<file path="config.mk">
export PLATFORM = asap7
export DESIGN_NAME = muldiv_unit
export DESIGN_NICKNAME = d
export VERILOG_FILES = /design/src/rtl/muldiv_unit.sv
export SDC_FILE = /design/constraint.sdc
export NUM_CORES = 1
export LEC_CHECK = 0
export BUFFER_PORTS_ARGS = -buffer_cell BUFx4_ASAP7_75t_R
export CORE_UTILIZATION = 45
export CORNER = TC
export DETAILED_ROUTE_END_ITERATION = 6
export GPL_TIMING_DRIVEN = 0
export PLACE_DENSITY = 0.65
export SLEW_MARGIN = 20
export SYNTH_ARGS = -nofsm -noshare
export SYNTH_HDL_FRONTEND = slang
export SYNTH_SLANG_ARGS = --single-unit
</file>
<file path="constraint.sdc">
# times in ps, capacitances in fF
create_clock -name clock -period 970 [get_ports clock]
set_input_delay 48.5 -clock clock [delete_from_list [all_inputs] [get_ports clock]]
set_output_delay 48.5 -clock clock [all_outputs]
set_load 3 [all_outputs]
</file>
<file path="src/rtl/muldiv_unit.sv">
// muldiv_unit: iterative signed/unsigned multiply/divide engine owning HI/LO.
// A MULT/DIV runs for WIDTH iterations plus one sign-fixup cycle; busy is
// high while it runs and done pulses when hi/lo are written. A divide by zero
// is reported at once (done + divby0) and leaves hi/lo untouched.
// Ports:
//   clock, reset         clock, synchronous active-high reset
//   start, op            request; op = 00 MULT, 01 MULTU, 10 DIV, 11 DIVU
//   operand_a/operand_b  multiplicand/dividend, multiplier/divisor
//   wr_hi, wr_lo, wdata  MTHI/MTLO writes (honoured only while idle)
//   busy, done, divby0   handshake and divide-by-zero pulse
//   hi, lo               HI/LO registers
module muldiv_unit #(
    parameter int unsigned WIDTH = 32,
    parameter int unsigned CNT_W = $clog2(WIDTH) + 1
) (
    input  logic             clock,
    input  logic             reset,
    input  logic             start,
    input  logic [1:0]       op,
    input  logic [WIDTH-1:0] operand_a,
    input  logic [WIDTH-1:0] operand_b,
    input  logic             wr_hi,
    input  logic             wr_lo,
    input  logic [WIDTH-1:0] wdata,
    output logic             busy,
    output logic             done,
    output logic             divby0,
    output logic [WIDTH-1:0] hi,
    output logic [WIDTH-1:0] lo
);

    localparam int unsigned W2 = 2 * WIDTH;

    typedef enum logic [1:0] {
        S_IDLE = 2'd0,
        S_RUN  = 2'd1,
        S_FIN  = 2'd2
    } state_e;

    state_e            state_q, state_d;
    logic [W2-1:0]     acc_q, acc_d;
    logic [WIDTH-1:0]  b_q, b_d;
    logic [CNT_W-1:0]  cnt_q, cnt_d;
    logic              is_div_q, is_div_d;
    logic              neg_res_q, neg_res_d;
    logic              neg_dvd_q, neg_dvd_d;
    logic [WIDTH-1:0]  hi_q, hi_d;
    logic [WIDTH-1:0]  lo_q, lo_d;
    logic              busy_q, busy_d;
    logic              done_q, done_d;
    logic              divby0_q, divby0_d;

    // Operand magnitudes; unsigned ops (op[0]) pass the raw value through.
    logic [WIDTH-1:0]  mag_a, mag_b;
    assign mag_a = (!op[0] && operand_a[WIDTH-1]) ? -operand_a : operand_a;
    assign mag_b = (!op[0] && operand_b[WIDTH-1]) ? -operand_b : operand_b;

    // Shift-add step: acc = {partial product, remaining multiplier bits}.
    logic [WIDTH:0]    mul_sum;
    logic [W2-1:0]     mul_next;
    assign mul_sum  = {1'b0, acc_q[W2-1:WIDTH]} + (acc_q[0] ? {1'b0, b_q} : '0);
    assign mul_next = {mul_sum, acc_q[WIDTH-1:1]};

    // Restoring divide step: acc = {remainder, dividend/quotient bits}.
    // The trial difference's top bit is the borrow, i.e. remainder < divisor.
    logic [WIDTH:0]    div_top, div_trial;
    logic              div_ge;
    logic [WIDTH-1:0]  div_rem;
    logic [W2-1:0]     div_next;
    assign div_top   = acc_q[W2-1:WIDTH-1];
    assign div_trial = div_top - {1'b0, b_q};
    assign div_ge    = ~div_trial[WIDTH];
    assign div_rem   = div_ge ? div_trial[WIDTH-1:0] : div_top[WIDTH-1:0];
    assign div_next  = {div_rem, acc_q[WIDTH-2:0], div_ge};

    // Signed fix-up values used on the FIN edge.
    logic [W2-1:0]     prod_fix;
    logic [WIDTH-1:0]  quo_fix, rem_fix;
    assign prod_fix = neg_res_q ? -acc_q : acc_q;
    assign quo_fix  = neg_res_q ? -acc_q[WIDTH-1:0] : acc_q[WIDTH-1:0];
    assign rem_fix  = neg_dvd_q ? -acc_q[W2-1:WIDTH] : acc_q[W2-1:WIDTH];

    // Next-state and datapath control.
    always_comb begin
        state_d   = state_q;
        acc_d     = acc_q;
        b_d       = b_q;
        cnt_d     = cnt_q;
        is_div_d  = is_div_q;
        neg_res_d = neg_res_q;
        neg_dvd_d = neg_dvd_q;
        hi_d      = hi_q;
        lo_d      = lo_q;
        done_d    = 1'b0;
        divby0_d  = 1'b0;

        unique case (state_q)
            S_IDLE: begin
                if (wr_hi) hi_d = wdata;
                if (wr_lo) lo_d = wdata;
                if (start) begin
                    if (op[1] && (operand_b == '0)) begin
                        done_d   = 1'b1;
                        divby0_d = 1'b1;
                    end else begin
                        is_div_d  = op[1];
                        neg_res_d = !op[0] && (operand_a[WIDTH-1] ^ operand_b[WIDTH-1]);
                        neg_dvd_d = !op[0] && operand_a[WIDTH-1];
                        acc_d     = {{WIDTH{1'b0}}, mag_a};
                        b_d       = mag_b;
                        cnt_d     = CNT_W'(WIDTH);
                        state_d   = S_RUN;
                    end
                end
            end
            S_RUN: begin
                acc_d = is_div_q ? div_next : mul_next;
                cnt_d = cnt_q - CNT_W'(1);
                if (cnt_q == CNT_W'(1)) state_d = S_FIN;
            end
            S_FIN: begin
                if (is_div_q) begin
                    lo_d = quo_fix;
                    hi_d = rem_fix;
                end else begin
                    hi_d = prod_fix[W2-1:WIDTH];
                    lo_d = prod_fix[WIDTH-1:0];
                end
                done_d  = 1'b1;
                state_d = S_IDLE;
            end
            default: state_d = S_IDLE;
        endcase

        busy_d = (state_d != S_IDLE);
    end

    // State and output registers.
    always_ff @(posedge clock) begin
        if (reset) begin
            state_q   <= S_IDLE;
            acc_q     <= '0;
            b_q       <= '0;
            cnt_q     <= '0;
            is_div_q  <= 1'b0;
            neg_res_q <= 1'b0;
            neg_dvd_q <= 1'b0;
            hi_q      <= '0;
            lo_q      <= '0;
            busy_q    <= 1'b0;
            done_q    <= 1'b0;
            divby0_q  <= 1'b0;
        end else begin
            state_q   <= state_d;
            acc_q     <= acc_d;
            b_q       <= b_d;
            cnt_q     <= cnt_d;
            is_div_q  <= is_div_d;
            neg_res_q <= neg_res_d;
            neg_dvd_q <= neg_dvd_d;
            hi_q      <= hi_d;
            lo_q      <= lo_d;
            busy_q    <= busy_d;
            done_q    <= done_d;
            divby0_q  <= divby0_d;
        end
    end

    assign busy   = busy_q;
    assign done   = done_q;
    assign divby0 = divby0_q;
    assign hi     = hi_q;
    assign lo     = lo_q;

endmodule

</file>
; Word level (Yosys, flattened, before mapping)
; Index checks and enable logic that the tools add are counted.
[op_classes]
n_addsub = 8
n_eq_ne = 7
muxes = 27
bitwise = 4
reduce_logical = 15
[ops]
columns = operator, n
row1 = 32-bit 2-to-1 mux, 10
row2 = 64-bit 2-to-1 mux, 4
row3 = 32-bit negator, 4
row4 = 32-bit one-hot mux with 2 select lines, 2
row5 = 64-bit one-hot mux with 2 select lines, 1
row6 = 64-bit negator, 1
row7 = 32-bit by 32-bit adder with 33-bit output, 1
row8 = 33-bit by 32-bit subtractor with 33-bit output, 1
row9 = 32-bit logical NOT, 1
row10 = 6-bit 2-to-1 mux, 2
row11 = 6-bit one-hot mux with 2 select lines, 1
row12 = "2-bit != test, second input constant", 4
row13 = "6-bit by 1-bit equality test with 1-bit output, second input constant", 1
row14 = 2-bit 2-to-1 mux, 3
row15 = 3-bit AND reduction, 2
row16 = 2-bit nonzero test, 3
row17 = "6-bit by 1-bit subtractor with 6-bit output, second input constant", 1
row18 = 1-bit logical AND, 4
row19 = 2-bit one-hot mux with 2 select lines, 1
row20 = 2-bit AND reduction, 2
row21 = 1-bit NOT, 3
row22 = "2-bit by 1-bit equality test with 1-bit output, second input constant", 1
row23 = "2-bit equality test, second input constant", 1
row24 = 2-bit logical NOT, 1
row25 = 5 further kinds, 6
[totals]
regBits = 174
output_inout_bits = 67
wordCells = 73

; Depth between registers and ports, before layout
; Gate-level depths: netlist of the first run.
[depth]
word_depth = 6
ltp_mapped = 18
ltp_nobuf = 12

; Worst setup path after synthesis of the first run
; OpenSTA, ideal clock, no wires.
[synth_path]
kind = register -> register
from = reg acc_q[0]
to = reg acc_q[61]
t_arrival_ps = 593.0
t_required_ps = 948.5
setup_slack_ps = 355.5
path_stages_with_launch = 19
n_path_buf = 6
synth_period_minus_slack_ps = 614.5
cell_sequence = DFFHQNx1 -> BUFx2 -> BUFx2 -> BUFx2 -> BUFx2 -> BUFx2 -> BUFx2 -> OR2x2 -> FAx1 -> INVx1 -> AO21x1 -> OA33x2 -> AO21x1 -> AO21x1 -> OA211x2 -> AND2x2 -> OA21x2 -> OR4x1 -> OAI22x1
[synth_via]
elab_chain_cells = 4
[synth_rtl]
columns = item, line_no
row1 = start: declaration, 41  ; logic [W2-1:0] acc_q, acc_d;
row2 = start signal: assignment, 142  ; acc_q <= '0;
row3 = start signal: assignment, 155  ; acc_q <= acc_d;
row4 = 32-bit 2-to-1 mux, 61  ; assign mul_sum = {1'b0, acc_q[W2-1:WIDTH]} + (acc_q[0] ? {1'b0, b_q} : '0);
row5 = 32-bit by 32-bit adder with 33-bit output, 61
row6 = 64-bit 2-to-1 mux, 117  ; acc_d = is_div_q ? div_next : mul_next;
row7 = 64-bit one-hot mux with 2 select lines, 97  ; unique case (state_q)
; Every way passes these cells.
; A chain may end at the register's enable or synchronous reset.

; Worst setup path in the final report of the first run
; Ends and elaborated chain as after synthesis.

==> qor.csv, run 1 <==
metric,value,unit
status,"complete, no violations",
vias per inst,9.05,
Ports,170,
worst r2r src,acc_q[0],
Post-Syn Instances,2298,
Tcrit/Tclk final,75.9,%
synth top area cells,"DFFHQNx1 19%, XNOR2x2 11%, OA211x2 7.2%",
GRT M2 Usage,35.3,%
routed wire length,8890,microns
Core Footprint,594,sq um
Post-Place Cell Area,292,sq um
aggregate global-route resource usage,14.7,%
Final Setup Violations,0,
clock power share,30.6,%
worst hold margin,8.42,ps
synthesis-to-finish area growth,11.8,%
die width,26.5,microns
Clock Latency Late Sink,93,ps
CP bufs+invs,7,
largest area contributor in the netlist,DFFHQNx1,
clk slew on worst S/H paths,18,ps
Crit path max-delay family,buffers and inverters,
initial DRC count,578,
first-pass GRT wire length,12500,microns
WP data required,1035,ps
top_reg_cell synth,DFFHQNx1,
Die Ht,26.5,microns
PD cells,2930,mW/mm^2
"flops & latches, synth",174,
Final Critical Period,736,ps
Overflow after GRT,0,
Setup Buffers After CTS,0,
GR peak layer,M2,
startpoint of the worst hold path,operand_a[30],
Seq pwr share,28.2,%
R2R cell count,18,
asr flop ratio synth,0,%
routability cong.,0.658,
Tightest Hold Check Type,primary input to register,
Yosys Warn Count,1,
Root Driver,BUFx8,
IO Port Bufs,168,
Final HPWL DP,7140,microns
Sw Ratio,35.7,%
Reg-to-Reg End,acc_q[61],
Clock Sinks,174,
Post-Synthesis Cell Area,270,sq um
detailed-route DRC error count,0,
DR pass1 iterations,4,
CP Cell Sequence,BUFx2 > BUFx2 > BUFx2 > BUFx2 > BUFx2 > BUFx2 > OR2x2 > FAx1 > INVx1 > AO21x1 > OA33x2 > AO21x1 > AO21x1 > OA211x2 > AND2x2 > OA21x2 > OR4x1 > OAI22x1,
Syn Area/Cell,0.117,sq um
Static Leakage,293,nW
Final Cell Area,302,sq um
Final Slew Violations,0,
slew margin rel.,67.1,%
pin count of the biggest net entering global routing,20,
grt M3 use,28.1,%
Final nets,2591,
setup TNS,0,ps
Cell variety after synth,44,
n_diodes,0,
wire length per cell,3.32,microns
WL M2,3260,microns
CTS resizes,0,
combinational cell fraction of total power,41.1,%
final hold vios,0,
unrepaired setup endpoints after global routing,false,
"Largest stage delay, worst path",52,ps
flop2flop setup slack,234,ps
die footprint,702,sq um
vias in the first global route,20300,
Global Route M4 Usage,5.49,%
Antenna Nets Post-Route,0,
Highest Clock Rate,1360,MHz
Psw,0.000315,W
CTS tree,done,
CP Launch Type,register,
Rows,90,
total nets after synthesis,2403,
CP Class,register to register,
post-synthesis sequential area ratio,18.8,%
Initial Util,45.4,%
Worst VDD drop,1.78,mV
CP endpoint kind,register,
Hold Path Stages,3,
slew of the pin with the lowest slew margin,105,ps
fin util,50.8,%
M4 wire length,1350,microns
CTS Buffer Depth,2,
CP most frequent cell,BUFx2,
Fin Clk Skew,15.5,ps
P_int,0.000568,W
Num CTS Buffers,17,
WP data arrival,801,ps
share of cells above drive strength 1,48.9,%
Yosys top cell area share,18.8,%
vias after detailed routing,24300,
Layout fillers,3134,
Worst Hold Path EP,acc_q[30],
cell with the largest stage delay on the worst path,BUFx2,
M3 Routed Length,4040,microns
Max Cap Viol,0,
H-Tree Depth,4,
Crit Path Max Fanout,10,
Yosys cell counts (4+ instances only):
master / number
XNOR2x1: 8
AO31x2: 8
BUFx2: 186
AO22x1: 14
MAJx2: 32
INVx1: 169
OAI21x1: 42
AND4x1: 43
AO222x2: 12
OR2x2: 61
AOI211x1: 39
NAND2x1: 146
OA211x2: 167
OA22x2: 4
OR5x1: 9
AND3x1: 113
XOR2x2: 60
AND2x2: 178
OR3x1: 75
DFFHQNx1: 174
AOI22x1: 6
AOI21x1: 24
AO32x1: 43
AO221x1: 38
OAI22x1: 10
NOR2x1: 78
OA21x2: 105
BUFx3: 7
AO21x1: 201
OA31x2: 8
XNOR2x2: 187
OR4x1: 14
AND5x1: 19
cell families after synthesis:
logic type / Yosys count / synth area share (%)
flops: 174 / 18.8
xor+xnor: 255 / 15.2
buf+inv: 363 / 8.01
simple gates: 744 / 24.9
compound gates: 728 / 31.4
fa+ha+maj: 34 / 1.71
power by group through the flow:
stage          registers, W  logic (W)  clock network [W]
2_1_floorplan      0.000253   0.000286                  0
3_3_place_gp       0.000256   0.000355                  0
3_5_place_dp       0.000256   0.000357                  0
4_1_cts            0.000249   0.000358           0.000270
5_1_grt            0.000250   0.000373           0.000276
6_report           0.000249   0.000363           0.000270
repair_timing:
item | in CTS | in global routing
hold buffers | 0 | 1
endpoints found under the hold margin | 0 | 1
setup endpoints to repair | 0 | 0
sequential cells by signal, indices dropped and copies added (netlist names), 2 cells and up:
signal   flops
acc_q       64
b_q         32
cnt_q        6
hi          32
lo          32
state_q      2
tightest hold or removal path: stages:
cell and delay (ps):
BUFx4 22, XNOR2x1 11, OA21x2 23
metrics by stage:
step	std cells	setup WS, ps	total power (W)
2_1_floorplan	2298	356	0.000539
3_3_place_gp	2646	265	0.000610
3_5_place_dp	2646	261	0.000613
4_1_cts	2678	256	0.000877
5_1_grt	2679	226	0.000899
6_report	2679	234	0.000883
cells in the final DEF, fill, tap and decap left out, types with 19 or more instances in the layout:
cell type    n
NAND2x1    146
XOR2x2      60
AND3x1     113
DFFHQNx1   174
BUFx2      187
BUFx4      168
OR3x1       75
MAJx2       32
XNOR2x2    187
AO32x1      43
AOI21x1     24
OA211x2    167
AOI211x1    39
OR2x2       61
OA21x2     105
AND5x1      19
INVx1      169
AND4x1      43
AND2x2     178
AO21x1     201
NOR2x1      78
OAI21x1     42
AO221x1     38
how the worst max path moves through the flow:
stage / cells after the start / from / endpoint / slack [ps]
after floorplan: 18 / acc_q[0] / acc_q[61] / 356
after global placement: 18 / acc_q[0] / acc_q[61] / 265
after detailed placement: 18 / acc_q[0] / acc_q[61] / 261
after CTS: 18 / acc_q[0] / acc_q[61] / 256
after global routing: 18 / acc_q[0] / acc_q[61] / 226
final: 18 / acc_q[0] / acc_q[61] / 234
final cells by class:
cell class                      instances  area (sq um)  share of cell area [%]
Sequential cell                       174          50.7                    16.8
Clock buffer                           20          6.39                    2.12
Buffer                                193          14.2                    4.69
Inverter                              170          7.45                    2.47
Multi-Input combinational cell       1761           198                    65.5
Clock inverter                         12          3.06                    1.01
Timing Repair Buffer                  169          17.2                    5.70
Tap cell                              180          5.25                    1.74
per-layer routing:
layer | vias up | part of all wire, %
M7 | - | 0
M6 | 0 | 0.17
M5 | 11 | 2.5
M4 | 219 | 15
M3 | 2225 | 45
M2 | 13300 | 37
M1 | 8529 | -
No activity file was read; power rests on OpenSTA's default activity.
==> inputs of run 2 (changes only) <==
--- a/config.mk
+++ b/config.mk
@@ -5,12 +5,13 @@
 export SDC_FILE = /design/constraint.sdc
 export NUM_CORES = 1
 export LEC_CHECK = 0
+export ABC_AREA = 1
 export BUFFER_PORTS_ARGS = -buffer_cell BUFx4_ASAP7_75t_R
 export CORE_UTILIZATION = 45
 export CORNER = TC
 export DETAILED_ROUTE_END_ITERATION = 6
 export GPL_TIMING_DRIVEN = 0
-export PLACE_DENSITY = 0.65
+export PLACE_DENSITY = 0.67
 export SLEW_MARGIN = 20
 export SYNTH_ARGS = -nofsm -noshare
 export SYNTH_HDL_FRONTEND = slang
==> constraint.sdc (replaced) <==
# times in ps, capacitances in fF
create_clock -name clock -period 630 [get_ports clock]
set_input_delay 31.5 -clock clock [delete_from_list [all_inputs] [get_ports clock]]
set_output_delay 31.5 -clock clock [all_outputs]
set_load 3 [all_outputs]
==> run 2 against run 1 <==
  * Area after synthesis rose by 14%
  * Clock-buffer cell count rose by 1
  * Combinational power rose by 59%
  * Utilization rose by 0.77 points
  * Wire length rose by 5.9%
  * Critical endpoint is now acc_q[63]
  * Largest cell class unchanged
==> qor.csv, run 2 <==
metric,value,unit
pin count of the biggest net entering global routing,18,
combinational cell fraction of total power,42.2,%
Static Leakage,321,nW
worst hold margin,0.130,ps
Seq pwr share,27.8,%
routed wire length,9420,microns
Ports,170,
synth top area cells,"DFFHQNx1 17%, AOI21x1 13%, NAND2x1 12%",
Worst VDD drop,1.88,mV
WP data required,690,ps
Final Critical Period,552,ps
CP Launch Type,register,
Die Ht,28.1,microns
Core Footprint,676,sq um
Final nets,3330,
Largest Register,acc_q,
CP endpoint kind,register,
post-synthesis sequential area ratio,16.5,%
Yosys top cell area share,16.5,%
n_diodes,0,
Final HPWL DP,7890,microns
H-Tree Depth,4,
Worst setup startpoint,acc_q[0],
vias per inst,7.67,
Psw,0.000527,W
Tcrit/Tclk final,87.6,%
CP Class,register to register,
Overflow after GRT,0,
share of cells above drive strength 1,27.2,%
Clock Sinks,174,
largest area contributor in the netlist,DFFHQNx1,
routability cong.,0.664,
asr flop ratio synth,0,%
vias after detailed routing,26700,
Fin Clk Skew,28.7,ps
slew margin rel.,61.0,%
clock power share,30.0,%
Post-Synthesis Cell Area,307,sq um
total nets after synthesis,3028,
WP data arrival,612,ps
startpoint of the worst hold path,wdata[14],
detailed-route DRC error count,0,
die footprint,790,sq um
aggregate global-route resource usage,14.1,%
max FFs per register,64,
Tightest Hold Check Type,primary input to register,
Syn Area/Cell,0.105,sq um
Yosys Warn Count,1,
P_int,0.000838,W
Initial Util,45.4,%
Crit Path Max Fanout,10,
synthesis-to-finish area growth,13.6,%
Antenna Nets Post-Route,0,
"flops & latches, synth",174,
Final Slew Violations,0,
status,"complete, no violations",
Cell variety after synth,42,
PD cells,3920,mW/mm^2
wire length per cell,2.71,microns
setup TNS,0,ps
vias in the first global route,23700,
Setup Buffers After CTS,0,
Highest Clock Rate,1810,MHz
final hold vios,0,
DR pass1 iterations,4,
initial DRC count,459,
Post-Syn Instances,2923,
top_reg_cell synth,DFFHQNx1,
Clock Latency Late Sink,101,ps
most instantiated cells after synthesis,"427 x NAND2x1, 398 x INVx1, 353 x AOI21x1",
Max Cap Viol,0,
Post-Layout Cell Count,3478,
placed cell count,3332,
Num CTS Buffers,17,
unrepaired setup endpoints after global routing,false,
die width,28.1,microns
CTS Buffer Depth,2,
"count leader, synth",NAND2x1,
Root Driver,BUFx8,
slew of the pin with the lowest slew margin,125,ps
most frequent cells in the layout,"427 x NAND2x1, 398 x INVx1, 353 x AOI21x1",
Rows,96,
"commonest non-fill, non-tap cell in the layout",NAND2x1,
first-pass GRT wire length,13800,microns
IO Port Bufs,168,
CTS tree,done,
clk slew on worst S/H paths,16,ps
Sw Ratio,38.6,%
Final Setup Violations,0,
worst r2r src,acc_q[0],
==> run 2: worst max-delay path, stage by stage (launching register included) <==
cell and delay [ps]:
DFFHQNx1 53, BUFx6f 26, INVx1 29, BUFx3 39, BUFx2 48, NAND2x1 21, FAx1 37, AOI211x1 44
NOR2x1 41, NAND3x1 24, NAND2x1 33, NAND2x1 26, AO21x1 33, AOI21x1 17, OAI21x1 15, AOI21x1 13
==> run 2: per-stage QoR <==
stage	cell area (sq um)	worst slack (ps)	util [%]	total power (W)
floorplan	307	208	-	0.000844
global placement	331	108	49.0	0.000942
detailed placement	331	104	49.0	0.000947
CTS	346	98.9	51.2	0.00136
global route	349	59.6	51.6	0.00140
finish	349	78.2	51.6	0.00137
==> run 2: cell type report <==
type | count | area (sq um)
Clock buffer | 21 | 6.74
Timing Repair Buffer | 283 | 25.5
Multi-Input combinational cell | 2167 | 224
Tap cell | 241 | 7.03
Clock inverter | 10 | 2.42
Inverter | 410 | 18.1
Fill cell | 3638 | 327
Sequential cell | 174 | 50.7
Buffer | 172 | 13.6
==> run 2: power by group through the flow <==
stage | sequential [W] | combinational [W] | clock, W
2_1_floorplan | 0.000385 | 0.000459 | 0
3_3_place_gp | 0.000389 | 0.000553 | 0
3_5_place_dp | 0.000389 | 0.000557 | 0
4_1_cts | 0.000380 | 0.000567 | 0.000410
5_1_grt | 0.000380 | 0.000596 | 0.000422
6_report | 0.000379 | 0.000576 | 0.000410
==> run 2: what timing repair did <==
action / in CTS / in global routing
endpoints found under the setup margin: 0 / 0
hold buffers: 86 / 29
gates resized for setup: 0 / 0
hold endpoints to repair: 96 / 30
==> run 2: cells by family (layout without fill, tap and decap cells) <==
| kind of cell | after synthesis | after routing | synth area share [%] |
|---|---|---|---|
| simple gates | 1032 | 1032 | 30.8 |
| compound gates | 998 | 998 | 35.1 |
| buf+inv | 582 | 896 | 10.3 |
| flops | 174 | 174 | 16.5 |
| xor+xnor | 134 | 134 | 7.00 |
| fa+ha+maj | 3 | 3 | 0.176 |
==> run 2: worst paths after layout <==
path / to / slack, ps / cells past startpoint
setup / recovery: acc_q[63] / 78 / 15
hold / removal: hi[14] / 0.1 / 5
setup reg to reg: acc_q[63] / 78 / 15
hold reg to reg: lo[26] / 62 / 1
==> run 2: metal layers <==
metal	up-vias	track usage [%]	wire length, microns
M6	2	0.351	13
M1	10100	-	-
M2	14400	32.8	3440
M3	1957	28.7	4530
M5	10	2.48	271
M4	259	3.96	1150
M7	-	0.549	14
==> inputs of run 3 (changes only) <==
--- a/config.mk
+++ b/config.mk
@@ -5,12 +5,13 @@
 export SDC_FILE = /design/constraint.sdc
 export NUM_CORES = 1
 export LEC_CHECK = 0
-export ABC_AREA = 1
+export ABC_AREA = 0
 export BUFFER_PORTS_ARGS = -buffer_cell BUFx4_ASAP7_75t_R
 export CORE_UTILIZATION = 45
 export CORNER = TC
 export DETAILED_ROUTE_END_ITERATION = 6
 export GPL_TIMING_DRIVEN = 0
+export MAX_ROUTING_LAYER = M5
 export PLACE_DENSITY = 0.67
 export SLEW_MARGIN = 20
 export SYNTH_ARGS = -nofsm -noshare
==> run 3 against run 2 <==
  * Via count fell by 9.2%
  * Critical path depth did not move
  * Die area fell by 11%
  * Worst hold slack improved by 0.59 ps
  * Non-clock buffer count fell by 51
  * Combinational power fell by 2%
  * Clock skew fell by 6.7 ps
  * Flip-flop and latch count did not move
  * Maximum frequency fell by 9.2%
  * Worst setup slack got worse by 56 ps
  * Utilization fell by 0.16 points
  * Largest cell class unchanged
  * Largest power group unchanged
==> qor.csv, run 3 (synthesis results as in run 1) <==
metric,value,unit
DR pass1 iterations,4,
vias after detailed routing,24200,
CP endpoint kind,register,
Rows,90,
Final HPWL DP,7100,microns
WP data required,697,ps
Setup Buffers After CTS,0,
Initial Util,45.4,%
routability cong.,0.733,
setup ws final,22.2,ps
die footprint,702,sq um
aggregate global-route resource usage,19.0,%
Seq pwr share,28.3,%
Fin Clk Skew,22.0,ps
P_int,0.000862,W
CP Launch Type,register,
Max Cap Viol,0,
Largest Register,acc_q,
Final nets,2633,
H-Tree Depth,4,
wire length per cell,3.24,microns
clk slew on worst S/H paths,17,ps
routed wire length,8830,microns
die width,26.5,microns
WP data arrival,675,ps
Num CTS Buffers,17,
Tightest Hold Check Type,primary input to register,
first-pass GRT wire length,12500,microns
Final Setup Violations,0,
Overflow after GRT,0,
Static Leakage,296,nW
slew margin rel.,67.3,%
Clock Sinks,174,
Psw,0.000495,W
CP bufs+invs,4,
clock power share,30.2,%
Core Footprint,594,sq um
Die Ht,26.5,microns
setup TNS,0,ps
"Largest stage delay, worst path",56,ps
CTS Buffer Depth,2,
pin count of the biggest net entering global routing,29,
PD cells,4440,mW/mm^2
vias per inst,8.90,
pre-CTS setup slack,-75.5,ps
CP Cell Sequence,BUFx2 > BUFx2 > BUFx6f > OR2x2 > FAx1 > INVx1 > OA21x2 > OR3x1 > AO21x1 > AO21x1 > OA211x2 > AND2x2 > OA21x2 > OR4x1 > OAI22x1,
Ports,170,
Crit path max-delay family,compound AO/OA/AOI/OAI gates,
CP Class,register to register,
Crit Path Max Fanout,28,
Tcrit/Tclk final,96.5,%
"commonest non-fill, non-tap cell in the layout",BUFx2,
IO Port Bufs,168,
Clock Latency Late Sink,97,ps
max FFs per register,64,
Root Driver,BUFx8,
Final Slew Violations,0,
combinational cell fraction of total power,41.5,%
Antenna Nets Post-Route,0,
synthesis-to-finish area growth,13.2,%
cell with the largest stage delay on the worst path,BUFx2,
status,"complete, no violations",
initial DRC count,649,
most frequent cells in the layout,"228 x BUFx2, 201 x AO21x1, 187 x XNOR2x2",
n_diodes,0,
Worst VDD drop,2.14,mV
share of cells above drive strength 1,49.8,%
Highest Clock Rate,1650,MHz
vias in the first global route,20600,
Sw Ratio,36.5,%
unrepaired setup endpoints after global routing,false,
detailed-route DRC error count,0,
slew of the pin with the lowest slew margin,105,ps
CTS tree,done,
Final Critical Period,608,ps
final hold vios,0,
[run 3: changes by cell type in the layout (fill, tap and decap cells not counted), moves of 55 or more]
cell / before / now
XNOR2x2: 30 / 187
OR2x2: 6 / 61
NAND2x1: 427 / 146
NOR2x1: 279 / 78
INVx1: 398 / 169
OA211x2: 3 / 167
OAI21x1: 261 / 42
AOI21x1: 353 / 24
AND2x2: 99 / 178
[run 3: power by group through the flow]
stage | Combinational [W] | Sequential (W) | Clock, W
4_1_cts | 0.000553 | 0.000384 | 0.000410
5_1_grt | 0.000577 | 0.000385 | 0.000421
3_3_place_gp | 0.000544 | 0.000394 | 0
6_report | 0.000563 | 0.000384 | 0.000410
2_1_floorplan | 0.000440 | 0.000389 | 0
3_5_place_dp | 0.000548 | 0.000394 | 0
[run 3: path summary, 6_finish.rpt]
kind | slack [ps] | end | cells after the start | start
max reg2reg | 22 | acc_q[61] | 15 | acc_q[0]
max | 22 | acc_q[61] | 15 | acc_q[0]
min | 0.7 | acc_q[15] | 4 | operand_a[15]
min reg2reg | 66 | cnt_q[4] | 1 | cnt_q[4]
[run 3: area by class of cell]
type	instances	area, sq um
inverter	170	7.45
sequential	174	50.7
buffer	190	14.0
fill	3122	289
multi-input combinational	1761	198
tap	180	5.25
clock buffer	18	5.74
timing repair buffer	214	20.5
clock inverter	14	4.20
[run 3: metal layers]
metal	vias to the layer above	global-route usage [%]	wire length, microns
M1	8610	-	-
M2	13300	35.5	3270
M3	2063	28.6	4110
M4	226	3.98	1210
M5	0	3.06	243
M6	0	-	0
M7	-	-	0
[run 3: through the flow]
| stage | cells | power [W] | hold slack [ps] | util, % | cell area (sq um) |
|---|---|---|---|---|---|
| finish | 2721 | 0.00136 | 0.719 | 51.4 | 306 |
| global route | 2721 | 0.00138 | 0.696 | 51.4 | 306 |
| CTS | 2704 | 0.00135 | 0.456 | 51.2 | 304 |
| detailed placement | 2646 | 0.000942 | 65.5 | 49.2 | 292 |
| global placement | 2646 | 0.000938 | 65.5 | 49.2 | 292 |
| floorplan | 2298 | 0.000829 | 50.0 | - | 270 |
[run 3: timing repair]
action / CTS / global route
hold endpoints to repair: 28 / 18
cloned: 0 / 0
resized for setup: 3 / 2
hold buffers: 28 / 18
setup endpoints to repair: 12 / 6
[run 3: tightest hold or removal path, cell delays in order]
cell	delay (ps)
BUFx4	22
XNOR2x2	22
OA211x2	24
AOI211x1	10
